$ cat src/rtl/range_tracker_stats_if.sv
// Sample/strobe/result bundle between the pin sampler and the range tracker.
// The master drives samples and strobes; the slave returns the selected statistic and status.
interface range_tracker_stats_if #(
    parameter int WIDTH = 4
);
    logic [WIDTH-1:0] data_in;
    logic             sample;
    logic             go;
    logic             finish;
    logic [1:0]       mode;
    logic [WIDTH-1:0] result;
    logic             result_valid;
    logic             error;
    logic             busy;

    modport master (
        output data_in, sample, go, finish, mode,
        input  result, result_valid, error, busy
    );

    modport slave (
        input  data_in, sample, go, finish, mode,
        output result, result_valid, error, busy
    );
endinterface

$ cat src/rtl/range_tracker_stats.sv
// Session-based min/max/count tracker. The result is a mode-selected statistic,
// presented only while a finished session is held in DONE.
module range_tracker_stats #(
    parameter int WIDTH = 4,
    parameter int CNT_W = 8
) (
    input  logic                  clock,
    input  logic                  reset,
    range_tracker_stats_if.slave  bus
);
    typedef enum logic [1:0] {
        S_IDLE  = 2'd0,
        S_TRACK = 2'd1,
        S_DONE  = 2'd2,
        S_ERROR = 2'd3
    } state_t;

    localparam logic [CNT_W-1:0] CNT_MAX = {CNT_W{1'b1}};
    localparam logic [CNT_W-1:0] RES_MAX = CNT_W'({WIDTH{1'b1}});

    state_t           state_q, state_d;
    logic [WIDTH-1:0] min_q, min_d;
    logic [WIDTH-1:0] max_q, max_d;
    logic [CNT_W-1:0] cnt_q, cnt_d;
    logic [WIDTH-1:0] result_d;

    // Running update used both for ordinary samples and the sample on the finish cycle.
    logic [WIDTH-1:0] min_upd, max_upd;
    logic [CNT_W-1:0] cnt_upd;
    assign min_upd = (bus.data_in < min_q) ? bus.data_in : min_q;
    assign max_upd = (bus.data_in > max_q) ? bus.data_in : max_q;
    assign cnt_upd = (cnt_q == CNT_MAX) ? cnt_q : cnt_q + 1'b1;

    always_ff @(posedge clock or posedge reset) begin
        if (reset) begin
            state_q <= S_IDLE;
            min_q   <= '0;
            max_q   <= '0;
            cnt_q   <= '0;
        end else begin
            state_q <= state_d;
            min_q   <= min_d;
            max_q   <= max_d;
            cnt_q   <= cnt_d;
        end
    end

    always_comb begin
        state_d = state_q;
        min_d   = min_q;
        max_d   = max_q;
        cnt_d   = cnt_q;
        case (state_q)
            S_TRACK: begin
                if (bus.sample && !(bus.go && !bus.finish)) begin
                    min_d = min_upd;
                    max_d = max_upd;
                    cnt_d = cnt_upd;
                end
                if (bus.finish) begin
                    state_d = S_DONE;
                end else if (bus.go) begin
                    min_d = bus.data_in;
                    max_d = bus.data_in;
                    cnt_d = CNT_W'(1);
                end
            end
            default: begin
                if (bus.go) begin
                    state_d = S_TRACK;
                    min_d   = bus.data_in;
                    max_d   = bus.data_in;
                    cnt_d   = CNT_W'(1);
                end else if (bus.finish) begin
                    state_d = S_ERROR;
                end
            end
        endcase
    end

    // min_q <= max_q always holds, so the range subtraction cannot wrap.
    always_comb begin
        result_d = '0;
        if (state_q == S_DONE) begin
            case (bus.mode)
                2'd0:    result_d = max_q - min_q;
                2'd1:    result_d = min_q;
                2'd2:    result_d = max_q;
                default: result_d = (cnt_q > RES_MAX) ? {WIDTH{1'b1}} : cnt_q[WIDTH-1:0];
            endcase
        end
    end

    assign bus.result       = result_d;
    assign bus.result_valid = (state_q == S_DONE);
    assign bus.error        = (state_q == S_ERROR);
    assign bus.busy         = (state_q == S_TRACK);
endmodule

$ cat src/flat_wrapper.sv
// flat-port wrapper written by rule: the top's interface ports become plain ports
module range_tracker_stats_flat 
#(
    parameter int WIDTH = 4,
    parameter int CNT_W = 8
)
  (clock, reset, bus_data_in, bus_sample, bus_go, bus_finish, bus_mode, bus_result, bus_result_valid, bus_error, bus_busy);
  range_tracker_stats_if #(.WIDTH(WIDTH)) bus_i ();
  input  logic clock;
  input  logic reset;
  input wire logic [$bits(bus_i.data_in)-1:0] bus_data_in;
  input wire logic [$bits(bus_i.sample)-1:0] bus_sample;
  input wire logic [$bits(bus_i.go)-1:0] bus_go;
  input wire logic [$bits(bus_i.finish)-1:0] bus_finish;
  input wire logic [$bits(bus_i.mode)-1:0] bus_mode;
  output wire logic [$bits(bus_i.result)-1:0] bus_result;
  output wire logic [$bits(bus_i.result_valid)-1:0] bus_result_valid;
  output wire logic [$bits(bus_i.error)-1:0] bus_error;
  output wire logic [$bits(bus_i.busy)-1:0] bus_busy;
  assign bus_i.data_in = bus_data_in;
  assign bus_i.sample = bus_sample;
  assign bus_i.go = bus_go;
  assign bus_i.finish = bus_finish;
  assign bus_i.mode = bus_mode;
  assign bus_result = bus_i.result;
  assign bus_result_valid = bus_i.result_valid;
  assign bus_error = bus_i.error;
  assign bus_busy = bus_i.busy;
  range_tracker_stats #(.WIDTH(WIDTH), .CNT_W(CNT_W)) u_core (.clock(clock), .reset(reset), .bus(bus_i));
endmodule
$ cat config.mk
export PLATFORM = asap7
export DESIGN_NAME = range_tracker_stats_flat
export DESIGN_NICKNAME = d
export VERILOG_FILES = /design/src/rtl/range_tracker_stats_if.sv /design/src/rtl/range_tracker_stats.sv /design/src/flat_wrapper.sv
export SDC_FILE = /design/constraint.sdc
export NUM_CORES = 1
export LEC_CHECK = 0
export BUFFER_PORTS_ARGS = -buffer_cell BUFx2_ASAP7_75t_R
export CAP_MARGIN = 5
export CORE_MARGIN = 2
export CORE_UTILIZATION = 50
export CORNER = BC
export DETAILED_ROUTE_END_ITERATION = 12
export PLACE_DENSITY_LB_ADDON = 0.15
export SETUP_SLACK_MARGIN = 20.0
export SYNTH_ARGS = -nofsm -noshare
export SYNTH_HDL_FRONTEND = slang
export SYNTH_SLANG_ARGS = --single-unit
$ cat constraint.sdc
# times in ps, capacitances in fF
create_clock -name clock -period 320 [get_ports clock]
set_input_delay 96 -clock clock [delete_from_list [all_inputs] [get_ports clock]]
set_output_delay 96 -clock clock [all_outputs]
set_load 2 [all_outputs]
* Word level (Yosys, flattened, before mapping) *
Cells that the tools add are included.

word-level totals
  flip-flop bits (word level) = 18
  output and inout bits = 7
  logic and storage cells = 48
  input port bits = 11

cells by class
  multiplexer cells = 24
  equal/unequal tests = 7
  add/sub/neg operators = 2
  magnitude comparators = 3
  reductions and logical operators = 8

operators by type and width
  cell                                                            number
  two-way mux 4 bit                                               13
  two-way mux 8 bit                                               6
  case mux 4 bit (3 select lines)                                 1
  adder 8 x 1 -> 8 bit (second input constant)                    1
  equality test 8 bit (second input constant)                     1
  greater-than comparator 8 x 4 -> 1 bit (second input constant)  1
  two-way mux 2 bit                                               4
  equality test 2 bit (second input constant)                     3
  equality test 2 x 1 -> 1 bit (second input constant)            2
  greater-than comparator 4 bit                                   1
  < comparator 4 bit                                              1
  nonzero test 2 bit                                              2
  subtractor 4 bit                                                1
  logical AND 1 bit                                               2
  logical NOT 1 bit                                               2
  logical NOT 2 bit                                               1
  inequality test 2 bit (second input constant)                   1
  AND reduction 2 bit                                             1

* Longest topological paths before layout *
Gate-level depths: netlist (run 1).

  depth after elaboration = 8
  gate-level depth with buffers = 9
  gate-level depth less buffers = 9

* Worst setup path before layout (run 1) *
Ideal clock, no wire load.

  path kind = register to output
  start point = reg u_core.max_q[0]
  end point = out bus_result[3]
  stages on the path, launching flop included = 9
  data required time = 224.0 ps
  data arrival time = 207.0 ps
  path slack = 17.0 ps
  cell sequence = DFFASRHQNx1 > AND2x2 > FAx1 > INVx1 > FAx1 > XOR2x2 > AND2x2 > XNOR2x2 > OA211x2

between the ends
  cells in the longest elaborated chain, start to end = 3

RTL lines
  item                             line                       RTL
  start: declaration               range_tracker_stats.sv:23  logic [WIDTH-1:0] max_q, max_d;
  start signal: assignment         range_tracker_stats.sv:43  max_q <= max_d;
  subtractor 4 bit                 range_tracker_stats.sv:86  2'd0: result_d = max_q - min_q;
  case mux 4 bit (3 select lines)  range_tracker_stats.sv:85  case (bus.mode)
  two-way mux 4 bit                range_tracker_stats.sv:84  if (state_q == S_DONE) begin
  end: declaration                 flat_wrapper.sv:16         output wire logic [$bits(bus_i.result)-1:0] bus_result;

No other way between the ends.

* Final worst setup path (run 1) *
  start point = reg u_core.min_q[0]
  end point = out bus_result[3]

between the ends
  cells in the longest elaborated chain, start to end = 3

RTL lines
  item                             line                       RTL
  start: declaration               range_tracker_stats.sv:22  logic [WIDTH-1:0] min_q, min_d;
  start signal: assignment         range_tracker_stats.sv:42  min_q <= min_d;
  subtractor 4 bit                 range_tracker_stats.sv:86
  case mux 4 bit (3 select lines)  range_tracker_stats.sv:85
  two-way mux 4 bit                range_tracker_stats.sv:84

No other way between the ends.

==> metrics.md, run 1 <==
| Metric | Value |
|---|---|
| Run status | complete, but fails checks |
| Violated checks | setup timing |
| Largest family of logic cells by synthesized area | simple AND/OR/NAND/NOR gates |
| CTS Hold Bufs | 0 |
| Area grow syn2layout | 18.1% |
| H-tree depth | 1 |
| Pin count of the biggest net entering global routing | 19 |
| Starting Density | 53.5% |
| Diodes inserted | 0 |
| Initial DRC Count | 52 |
| Count of max-cap constraint violations | 0 |
| Die Wd | 10.3 um |
| First-pass detailed-route iteration total | 4 |
| Switching share of power | 38.2% |
| Crit end category | primary output |
| Area share of fa/ha/maj cells after synthesis | 2.07% |
| Reg power frac | 34.6% |
| Crit-path cells | INVx1, AND2x2, FAx1, INVx1, FAx1, XOR2x2, AND2x2, XNOR2x2, OA211x2, BUFx3 |
| Vias/cell | 6.29 |
| Number of CTS-inserted buffers | 3 |
| Setup ws final | -26.0 ps |
| Clock root buffer | BUFx2 |
| Sw Pwr | 110 uW |
| CP required | 224 ps |
| Reg clk slew, reported paths | 23 ps |
| Compound-Gate Fraction of Synth Area | 24.7% |
| Drt drc | 0 |
| Mean Syn Cell Area | 0.129 sq um |
| Comb pwr share | 46.9% |
| Filler cells | 215 |
| First-pass GRT wire length | 659 um |
| Register area | 6.82 sq um |
| Longest Clk Path Bufs | 2 |
| Register area share after synthesis | 34.6% |
| Clock sink count | 18 |
| Mapped Area | 19.7 sq um |
| WL final | 387 um |
| Vias | 1466 |
| YS warnings | 1 |
| FF+latch count, synth | 18 |
| Core ar. | 36.9 sq um |
| Gr ovfl total | 0 |
| Simple-gate share of the synthesized area | 27.4% |
| Int Pwr | 178 uW |
| Global placement routability congestion | 0.521 |
| Setup Skew | 2.67 ps |
| XOR/XNOR Fraction of Synth Area | 4.06% |
| Setup CP Type | register to primary output |
| Die area | 106 sq um |
| Clock Power Share | 18.4% |
| Vias in the first global route | 1397 |
| Synth Instances | 153 |
| Footprint of the multi-input gates | 11.5 sq um |
| Worst Path Max Fanout | 2 |
| Leakage | 0.0115 uW |
| Count of cell types in the netlist | 32 |
| Slew Limit Fails | 0 |
| RSZ-0062 raised after global routing | true |
| Worst skew pair latency | 33 ps |
| Utilization after layout | 63.2% |
| Final Hold Viols | 0 |
| Routed Antenna Nets | 0 |
| Die Y | 10.3 um |
| Finish-stage setup viols | 2 |
| Setup repair bufs after CTS | 0 |
| Hold Slack | 44.0 ps |
| Tcrit/Tclk final | 108% |
| Max-slew headroom | 64.6% |
| Placed wire-length estimate | 314 um |
| M3 WL post-DR | 185 um |
| Slowest cell delay on critical path | 45 ps |
| Least-Margin Pin Slew | 113 ps |
| Setup crit start kind | register |
| Power per Cell Area | 12400 nW/um^2 |
| Pwr Total | 289 uW |
| M4 Wirelength | 33 um |
| All-Layer GR Usage | 4.56% |
| Final nets | 203 |
| Worst EP arrival | 250 ps |
| DRT M2 WL | 154 um |
| Min Clock Period, post-route | 346 ps |
| DR WL/cell | 1.66 um |
| # rows | 22 |
| # IOs | 18 |
| Min-delay worst type | register to register |
| CTS tree | built |
| Buffers on Ports | 17 |
| Fmax | 2890 MHz |
| Max stage delay cell, worst path | DFFASRHQNx1 |
| Max VDD drop | 3.71 mV |
| Share of cells above drive strength 1 | 31.2% |
-- placed cells by master (no fill, tap or decap), types with 3 or more instances in the layout --
| cell | synthesis | routed |
|---|---|---|
| AND3x1 | 8 | 8 |
| AND2x2 | 5 | 5 |
| AO21x1 | 17 | 17 |
| INVx1 | 17 | 16 |
| OAI21x1 | 4 | 4 |
| OA211x2 | 6 | 6 |
| NOR2x1 | 10 | 10 |
| OR4x1 | 6 | 6 |
| OR3x1 | 6 | 6 |
| BUFx2 | 6 | 17 |
| OR2x2 | 6 | 6 |
| TIEHIx1 | 1 | 18 |
| NAND2x1 | 12 | 12 |
| BUFx3 | 0 | 8 |
| XOR2x2 | 3 | 3 |
| OA21x2 | 4 | 4 |
| DFFASRHQNx1 | 18 | 18 |
-- state kept, by name, indices dropped and copies added (netlist names) --
name            cells
u_core.max_q        4
u_core.state_q      2
u_core.min_q        4
u_core.cnt_q        8
-- worst max-delay path, delay by kind of cell, from the launching register on --
kind | cells | cell delay, ps
XOR/XNOR | 2 | 52
flip-flops | 1 | 45
buffers and inverters | 3 | 35
adder cells (fa/ha/maj) | 2 | 32
AND/OR/NAND/NOR | 2 | 30
AO/OA/AOI/OAI | 1 | 22
-- cell usage after synthesis --
| library cell | instances | area, sq um |
|---|---|---|
| AND4x1 | 2 | 0.204 |
| AND3x1 | 8 | 0.700 |
| BUFx2 | 6 | 0.437 |
| DFFASRHQNx1 | 18 | 6.82 |
| AO221x1 | 1 | 0.146 |
| AND2x2 | 5 | 0.437 |
| OA21x2 | 4 | 0.408 |
| BUFx6f | 1 | 0.146 |
| OAI21x1 | 4 | 0.467 |
| OR4x1 | 6 | 0.612 |
| AND3x2 | 1 | 0.102 |
| INVx2 | 1 | 0.0583 |
| OR3x1 | 6 | 0.525 |
| XOR2x2 | 3 | 0.481 |
| AND2x4 | 1 | 0.146 |
| AOI21x1 | 2 | 0.233 |
| NOR2x1 | 10 | 0.875 |
| OAI22x1 | 1 | 0.146 |
| OR2x2 | 6 | 0.525 |
| OA211x2 | 6 | 0.700 |
| AOI22x1 | 2 | 0.292 |
| AO22x1 | 2 | 0.262 |
| OR5x1 | 2 | 0.233 |
| XNOR2x2 | 2 | 0.321 |
| FAx1 | 2 | 0.408 |
| AO32x1 | 1 | 0.117 |
| AO211x2 | 2 | 0.467 |
| TIEHIx1 | 1 | 0.0437 |
| NAND2x1 | 12 | 1.05 |
| AO21x1 | 17 | 1.49 |
| INVx1 | 17 | 0.744 |
| OA22x2 | 1 | 0.146 |
-- per-layer routing --
| layer | vias up | share of wire [%] | track usage [%] |
|---|---|---|---|
| M1 | 580 | - | - |
| M4 | 9 | 8.5 | 1.34 |
| M5 | 0 | 3.4 | 1.45 |
| M2 | 797 | 40 | 10.8 |
| M7 | - | 0 | 0 |
| M3 | 80 | 48 | 8.58 |
| M6 | 0 | 0 | 0 |
-- path summary, 6_finish.rpt --
kind                       cells past startpoint                   startpoint  slack (ps)                          end
min                                            1  u_core.cnt_q[7]$_DFFE_PP0P_          44  u_core.cnt_q[7]$_DFFE_PP0P_
min reg2reg                                    1  u_core.cnt_q[7]$_DFFE_PP0P_          44  u_core.cnt_q[7]$_DFFE_PP0P_
max reg2reg                                    5  u_core.cnt_q[0]$_DFFE_PP0P_         106  u_core.cnt_q[5]$_DFFE_PP0P_
min in group asynchronous                      2                        reset          86  u_core.cnt_q[5]$_DFFE_PP0P_
max                                           10  u_core.min_q[0]$_DFFE_PP0P_         -26                bus_result[3]
max in group asynchronous                      2                        reset         214  u_core.max_q[3]$_DFFE_PP0P_
-- metrics by stage --
| step | cell area, sq um | worst slack (ps) | TNS, ps | std cells |
|---|---|---|---|---|
| after CTS | 23.3 | -28.0 | -40.7 | 233 |
| final | 23.3 | -26.0 | -38.1 | 233 |
| after detailed placement | 22.9 | 9.77 | 0 | 229 |
| after global placement | 22.9 | 11.9 | 0 | 229 |
| after floorplan | 20.5 | 18.1 | 0 | 170 |
| after global routing | 23.3 | -33.5 | -55.8 | 233 |
-- power by group through the flow --
stage | Combinational [uW] | Sequential [uW] | Clock, uW
final | 135 | 100 | 53.1
after global routing | 142 | 101 | 57.0
after CTS | 136 | 100 | 53.8
after detailed placement | 135 | 102 | 0
after global placement | 133 | 101 | 0
after floorplan | 115 | 99.2 | 0
-- layout make-up --
| cell class | count | share of cell area [%] |
|---|---|---|
| clock buffer | 4 | 1.69 |
| multi-input combinational | 109 | 49.3 |
| tap | 44 | 5.50 |
| sequential | 18 | 29.3 |
| tie | 18 | 3.38 |
| inverter | 18 | 3.50 |
| timing repair buffer | 22 | 7.38 |
-- what timing repair did --
action,CTS,global route
gates resized for setup,4,0
endpoints found under the setup margin,3,3
pin swaps,1,0
-- cells by family (layout without fill, tap and decap cells) --
logic type | Yosys count | after routing
AO/OA/AOI/OAI | 43 | 43
XOR/XNOR | 5 | 5
adder cells (fa/ha/maj) | 2 | 2
buffers and inverters | 25 | 44
flip-flops | 18 | 18
other | 1 | 18
AND/OR/NAND/NOR | 59 | 59
No activity file was read; power rests on OpenSTA's default activity.
==> run 2, diff against run 1 <==
ABC_AREA = 1   (was not set)
==> run 2 against run 1 <==
Effect of this change: highest routed layer unchanged; die area increased by 9.8%; fmax up 2.6%; the run still ends with setup timing unresolved; area after synthesis is 16% higher; core utilization is 1.4 points lower.
==> metrics.md, run 2 <==
| Metric | Value |
|---|---|
| Share of cells above drive strength 1 | 26.1% |
| Drt drc | 0 |
| Crit end category | primary output |
| Commonest cells after routing, fill and taps aside | INVx1, NOR2x1, NAND2x1 |
| H-tree depth | 1 |
| Count of cell types in the netlist | 30 |
| Area leader, netlist | DFFASRHQNx1 |
| DR WL/cell | 1.58 um |
| Worst EP arrival | 241 ps |
| Pwr Total | 330 uW |
| First-pass detailed-route iteration total | 4 |
| Vias/cell | 5.97 |
| Setup Skew | 2.17 ps |
| Finish-stage setup viols | 1 |
| Max reg flops | 8 |
| Die Y | 10.8 um |
| Setup crit start kind | register |
| Core ar. | 43.4 sq um |
| YS warnings | 1 |
| Min Clock Period, post-route | 337 ps |
| Buffers on Ports | 17 |
| Leakage | 0.0133 uW |
| Fmax | 2960 MHz |
| Die Wd | 10.8 um |
| Mapped Area | 22.9 sq um |
| Global placement routability congestion | 0.549 |
| Final nets | 240 |
| FF+latch count, synth | 18 |
| Setup CP Type | register to primary output |
| Run status | complete, but fails checks |
| Routed Antenna Nets | 0 |
| Leading cell type in the layout, fill and taps excluded | INVx1 |
| Max-slew headroom | 64.7% |
| CTS tree | built |
| Max stage delay cell, worst path | DFFASRHQNx1 |
| WL final | 433 um |
| Cell with the most instances after synthesis | INVx1 |
| Synth Instances | 188 |
| Longest Clk Path Bufs | 2 |
| Placed insts | 267 |
| Vias in the first global route | 1587 |
| Top cell type's share of synthesized area | 29.7% |
| # IOs | 18 |
| Ys async rst share | 100% |
| Diodes inserted | 0 |
| Top_reg_cell synth | DFFASRHQNx1 |
| Critical path's top delay family | flip-flops |
| Register area share after synthesis | 29.7% |
| Least-Margin Pin Slew | 113 ps |
| Final Hold Viols | 0 |
| Count of max-cap constraint violations | 0 |
| Mean Syn Cell Area | 0.122 sq um |
| Worst skew pair latency | 33 ps |
| First-pass GRT wire length | 721 um |
| Non-Filler Instances | 274 |
| Tcrit/Tclk final | 105% |
| Top flop regs | u_core.cnt_q x8, u_core.max_q x4, u_core.min_q x4 |
| Max VDD drop | 2.35 mV |
| All-Layer GR Usage | 4.87% |
| Initial DRC Count | 35 |
| Gr ovfl total | 0 |
| Slew Limit Fails | 0 |
| Most Frequent Cell on Critical Path | FAx1 |
| Pin count of the biggest net entering global routing | 19 |
| Clock sink count | 18 |
| Reg clk slew, reported paths | 24 ps |
| RSZ-0062 raised after global routing | true |
| Largest cells by area after synthesis | DFFASRHQNx1, AOI21x1, NOR2x1, NAND2x1, OAI21x1 |
| Top reg by flops | u_core.cnt_q |
| Min-delay worst type | register to register |
| Die area | 116 sq um |
| Placed wire-length estimate | 365 um |
| Crit-path cells | INVx2, NOR2x1, FAx1, INVx1, FAx1, XOR2x2, OAI21x1, AO21x1, NAND2x1, OA21x2, BUFx3 |
| # rows | 24 |
| CTS Hold Bufs | 0 |
| Violated checks | setup timing |
| Commonest cells in the netlist | INVx1, NOR2x1, NAND2x1 |
| Vias | 1637 |
| CP required | 224 ps |
| Buf/Inv on CP | 3 |
| Power per Cell Area | 12300 nW/um^2 |
| Number of CTS-inserted buffers | 3 |
| Starting Density | 52.9% |
| Area grow syn2layout | 16.8% |
| Worst Path Max Fanout | 2 |
| Slowest cell delay on critical path | 48 ps |
| Setup ws final | -17.4 ps |
| Clock root buffer | BUFx2 |
## run 2: cell count changes after synthesis, moves of 8 or more
| cell | change |
|---|---|
| AO21x1 | -8 |
| OA21x2 | +8 |
| AOI21x1 | +17 |
| NAND2x1 | +9 |
| NOR2x1 | +13 |
| OAI21x1 | +9 |
| INVx1 | +12 |
## run 2: kinds of logic (layout without fill, tap and decap cells)
family | count (synthesis) | count (layout) | share of synthesized area (%)
AND/OR/NAND/NOR | 63 | 63 | 26.4
AO/OA/AOI/OAI | 61 | 61 | 29.9
buffers and inverters | 39 | 60 | 9.15
flip-flops | 18 | 18 | 29.7
XOR/XNOR | 4 | 4 | 2.80
adder cells (fa/ha/maj) | 2 | 2 | 1.78
other | 1 | 18 | 0.191
## run 2: power breakdown
group / leakage, uW / switching (uW) / total, uW / internal (uW)
logic: 0.0110 / 98.5 / 175 / 76.2
registers: 0.00204 / 17.4 / 101 / 84.0
clock network: 0.000283 / 27.6 / 54.3 / 26.8
## run 2: final cells by class
| cell class | count | area [sq um] |
|---|---|---|
| inverter | 31 | 1.46 |
| timing repair buffer | 25 | 1.97 |
| tie | 18 | 0.787 |
| multi-input combinational | 130 | 14.0 |
| sequential | 18 | 6.82 |
| fill | 257 | 16.6 |
| tap | 48 | 1.40 |
| clock buffer | 4 | 0.394 |
## run 2: path summary, 6_finish.rpt
kind / slack [ps] / end / depth (start not counted) / startpoint
setup / recovery: -17 / bus_result[3] / 11 / u_core.max_q[0]$_DFFE_PP0P_
hold / removal: 44 / u_core.min_q[3]$_DFFE_PP0P_ / 1 / u_core.min_q[3]$_DFFE_PP0P_
setup reg to reg: 121 / u_core.max_q[1]$_DFFE_PP0P_ / 5 / u_core.state_q[0]$_DFFE_PP0P_
hold reg to reg: 44 / u_core.min_q[3]$_DFFE_PP0P_ / 1 / u_core.min_q[3]$_DFFE_PP0P_
max in group asynchronous: 215 / u_core.max_q[0]$_DFFE_PP0P_ / 2 / reset
min in group asynchronous: 85 / u_core.cnt_q[5]$_DFFE_PP0P_ / 2 / reset
## run 2: repair_timing
item	4_1_cts	5_1_grt
pin swaps	2	1
gates resized for setup	4	0
setup buffers	2	1
endpoints found under the hold margin	0	0
endpoints found under the setup margin	2	2
## run 2: stage by stage
step	util [%]	instance area [sq um]	setup TNS, ps	hold slack, ps	setup slack, ps
floorplan	-	23.7	0	42.0	22.0
finish	61.8	26.8	-17.4	44.4	-17.4
global route	61.8	26.8	-30.0	45.6	-27.7
global placement	60.1	26.1	0	43.3	16.4
CTS	61.6	26.7	-17.6	44.8	-17.6
detailed placement	60.1	26.1	0	44.4	14.3
## run 2: layer usage
metal | up-vias | GRT usage, % | routed length (um)
M2 | 886 | 10.7 | 168
M1 | 660 | - | -
M5 | 0 | 1.21 | 7
M4 | 7 | 1.71 | 42
M3 | 84 | 9.86 | 214
M6 | 0 | 0 | 0
M7 | - | 0 | 0
==> run 3, diff against run 2 <==
BUFFER_PORTS_ARGS = -buffer_cell BUFx4_ASAP7_75t_R   (was -buffer_cell BUFx2_ASAP7_75t_R)
clock period = 305 ps   (was 320 ps; I/O delays follow)
==> run 3 against run 2 <==
Effect of this change: the flow still finishes with violations (setup timing); flip-flop and latch count unchanged; clock skew increased by 0.095 ps; final cell count increased by 1.8%; clock power increased by 7.4%; core utilization increased by 2.4 points.
==> metrics.md, run 3 (synthesis gave the netlist of run 2 again) <==
| Metric | Value |
|---|---|
| # IOs | 18 |
| Final nets | 245 |
| Worst R2R Start | u_core.cnt_q[1]$_DFFE_PP0P_ |
| Routed Antenna Nets | 0 |
| Clock sink count | 18 |
| # rows | 24 |
| Setup ws final | -31.0 ps |
| Share of cells above drive strength 1 | 27.3% |
| Vias in the first global route | 1614 |
| CP required | 214 ps |
| Leading cell type in the layout, fill and taps excluded | INVx1 |
| Die Y | 10.8 um |
| Placed wire-length estimate | 379 um |
| All-Layer GR Usage | 4.93% |
| Critical path's top delay family | flip-flops |
| Die area | 116 sq um |
| Buffers on Ports | 17 |
| Number of CTS-inserted buffers | 3 |
| Setup Skew | 2.27 ps |
| Area grow syn2layout | 21.3% |
| Worst skew pair latency | 34 ps |
| H-tree depth | 1 |
| Min Clock Period, post-route | 336 ps |
| FF-to-FF path depth | 7 |
| Vias/cell | 6.15 |
| Footprint of the multi-input gates | 14.0 sq um |
| Clock Power Share | 16.2% |
| Hold Path Depth | 1 |
| Post-route cell area | 27.8 sq um |
| Core ar. | 43.4 sq um |
| Power per Cell Area | 12900 nW/um^2 |
| Longest Clk Path Bufs | 2 |
| Utilization after layout | 64.1% |
| Vias | 1717 |
| Max stage delay cell, worst path | DFFASRHQNx1 |
| Die Wd | 10.8 um |
| Final Hold Viols | 0 |
| Max reg flops | 8 |
| Reg clk slew, reported paths | 25 ps |
| Slew Limit Fails | 0 |
| Min-delay worst type | register to register |
| Finish-stage setup viols | 2 |
| Worst Path Max Fanout | 2 |
| First-pass GRT wire length | 734 um |
| Top reg by flops | u_core.cnt_q |
| Register area | 6.82 sq um |
| Sw Pwr | 154 uW |
| Max VDD drop | 2.43 mV |
| Pre-CTS setup slack | 4.57 ps |
| WL final | 454 um |
| Starting Density | 52.9% |
| Worst EP arrival | 245 ps |
| Int Pwr | 206 uW |
| Clock root buffer | BUFx2 |
| Run status | complete, but fails checks |
| Setup crit start kind | register |
| Slowest cell delay on critical path | 46 ps |
| Commonest cells after routing, fill and taps aside | INVx1, NOR2x1, NAND2x1 |
| Global placement routability congestion | 0.555 |
| Count of max-cap constraint violations | 0 |
| Switching share of power | 42.7% |
| Drt drc | 0 |
| Diodes inserted | 0 |
| DR WL/cell | 1.63 um |
| Gr ovfl total | 0 |
| Filler cells | 250 |
| Pin count of the biggest net entering global routing | 19 |
| Crit Reg-Reg Endpoint | u_core.cnt_q[5]$_DFFE_PP0P_ |
| Reg power frac | 29.1% |
| Tcrit/Tclk final | 110% |
| Top flop regs | u_core.cnt_q x8, u_core.max_q x4, u_core.min_q x4 |
| Leakage | 0.0146 uW |
| First-pass detailed-route iteration total | 3 |
| CTS tree | built |
| Least-Margin Pin Slew | 114 ps |
| Hold_sp | u_core.min_q[3]$_DFFE_PP0P_ |
| Setup CP Type | register to primary output |
| Crit-path cells | INVx1, NOR2x1, FAx1, INVx1, FAx1, XOR2x2, OAI21x1, AO21x1, NAND2x1, OA21x2, BUFx6f |
| Crit end category | primary output |
| Initial DRC Count | 20 |
| Buf/Inv on CP | 3 |
| Comb pwr share | 54.7% |
| RSZ-0062 raised after global routing | true |
| Hold path endpoint | u_core.min_q[3]$_DFFE_PP0P_ |
| Reg2Reg Setup Slack | 114 ps |
| Max-slew headroom | 64.3% |
| Violated checks | setup timing |
| Fmax | 2980 MHz |
| Placed Area | 26.9 sq um |
| CTS Hold Bufs | 0 |
[run 3: layer usage]
metal  routed length (um)  track usage, %  vias up
M2                    170            9.98      956
M4                     40            1.92       15
M6                      0               0        0
M3                    232            10.5       76
M1                      -               -      670
M7                      0               0        -
M5                     11            1.39        0
[run 3: area by class of cell]
cell class / instances / share of cell area [%]
well taps: 48 / 5.03
inverters: 31 / 5.19
tie cells: 18 / 2.83
flip-flops and latches: 18 / 24.5
repair buffers: 30 / 10.8
clock buffers: 4 / 1.41
multi-input cells: 130 / 50.2
[run 3: worst register-to-register path, stage by stage (launching register included)]
cell and delay (ps):
DFFASRHQNx1 60, NOR2x1 23, NAND2x1 22, NOR2x2 17
NAND2x2 17, NOR2x2 10, AO21x2 23, OAI21x1 10
[run 3: power groups by stage]
stage | clock network, uW | logic, uW | registers, uW
after floorplan | 0 | 147 | 110
after global routing | 60.8 | 205 | 106
after detailed placement | 0 | 191 | 107
after CTS | 58.0 | 195 | 105
final | 58.3 | 197 | 105
after global placement | 0 | 188 | 107
[run 3: per-stage QoR]
| step | setup TNS, ps | power, uW | hold WS [ps] | instances |
|---|---|---|---|---|
| 2_1_floorplan | 0 | 257 | 42.0 | 205 |
| 3_3_place_gp | 0 | 295 | 43.3 | 271 |
| 3_5_place_dp | 0 | 298 | 44.4 | 271 |
| 4_1_cts | -40.3 | 357 | 44.7 | 277 |
| 5_1_grt | -59.7 | 372 | 45.3 | 279 |
| 6_report | -38.9 | 360 | 45.0 | 279 |
[run 3: timing repair]
| action | CTS | global route |
|---|---|---|
| endpoints found under the setup margin | 4 | 4 |
| pin swaps | 2 | 1 |
| cloned | 0 | 0 |
| gates resized for setup | 6 | 1 |
| setup buffers | 2 | 2 |
[run 3: worst max path at each step]
stage,start,to,cells after the start
5_1_grt,u_core.max_q[0]$_DFFE_PP0P_,bus_result[3],11
3_5_place_dp,u_core.max_q[0]$_DFFE_PP0P_,bus_result[3],11
6_report,u_core.max_q[0]$_DFFE_PP0P_,bus_result[3],11
2_1_floorplan,u_core.max_q[0]$_DFFE_PP0P_,bus_result[3],10
3_3_place_gp,u_core.max_q[0]$_DFFE_PP0P_,bus_result[3],11
4_1_cts,u_core.max_q[0]$_DFFE_PP0P_,bus_result[3],11
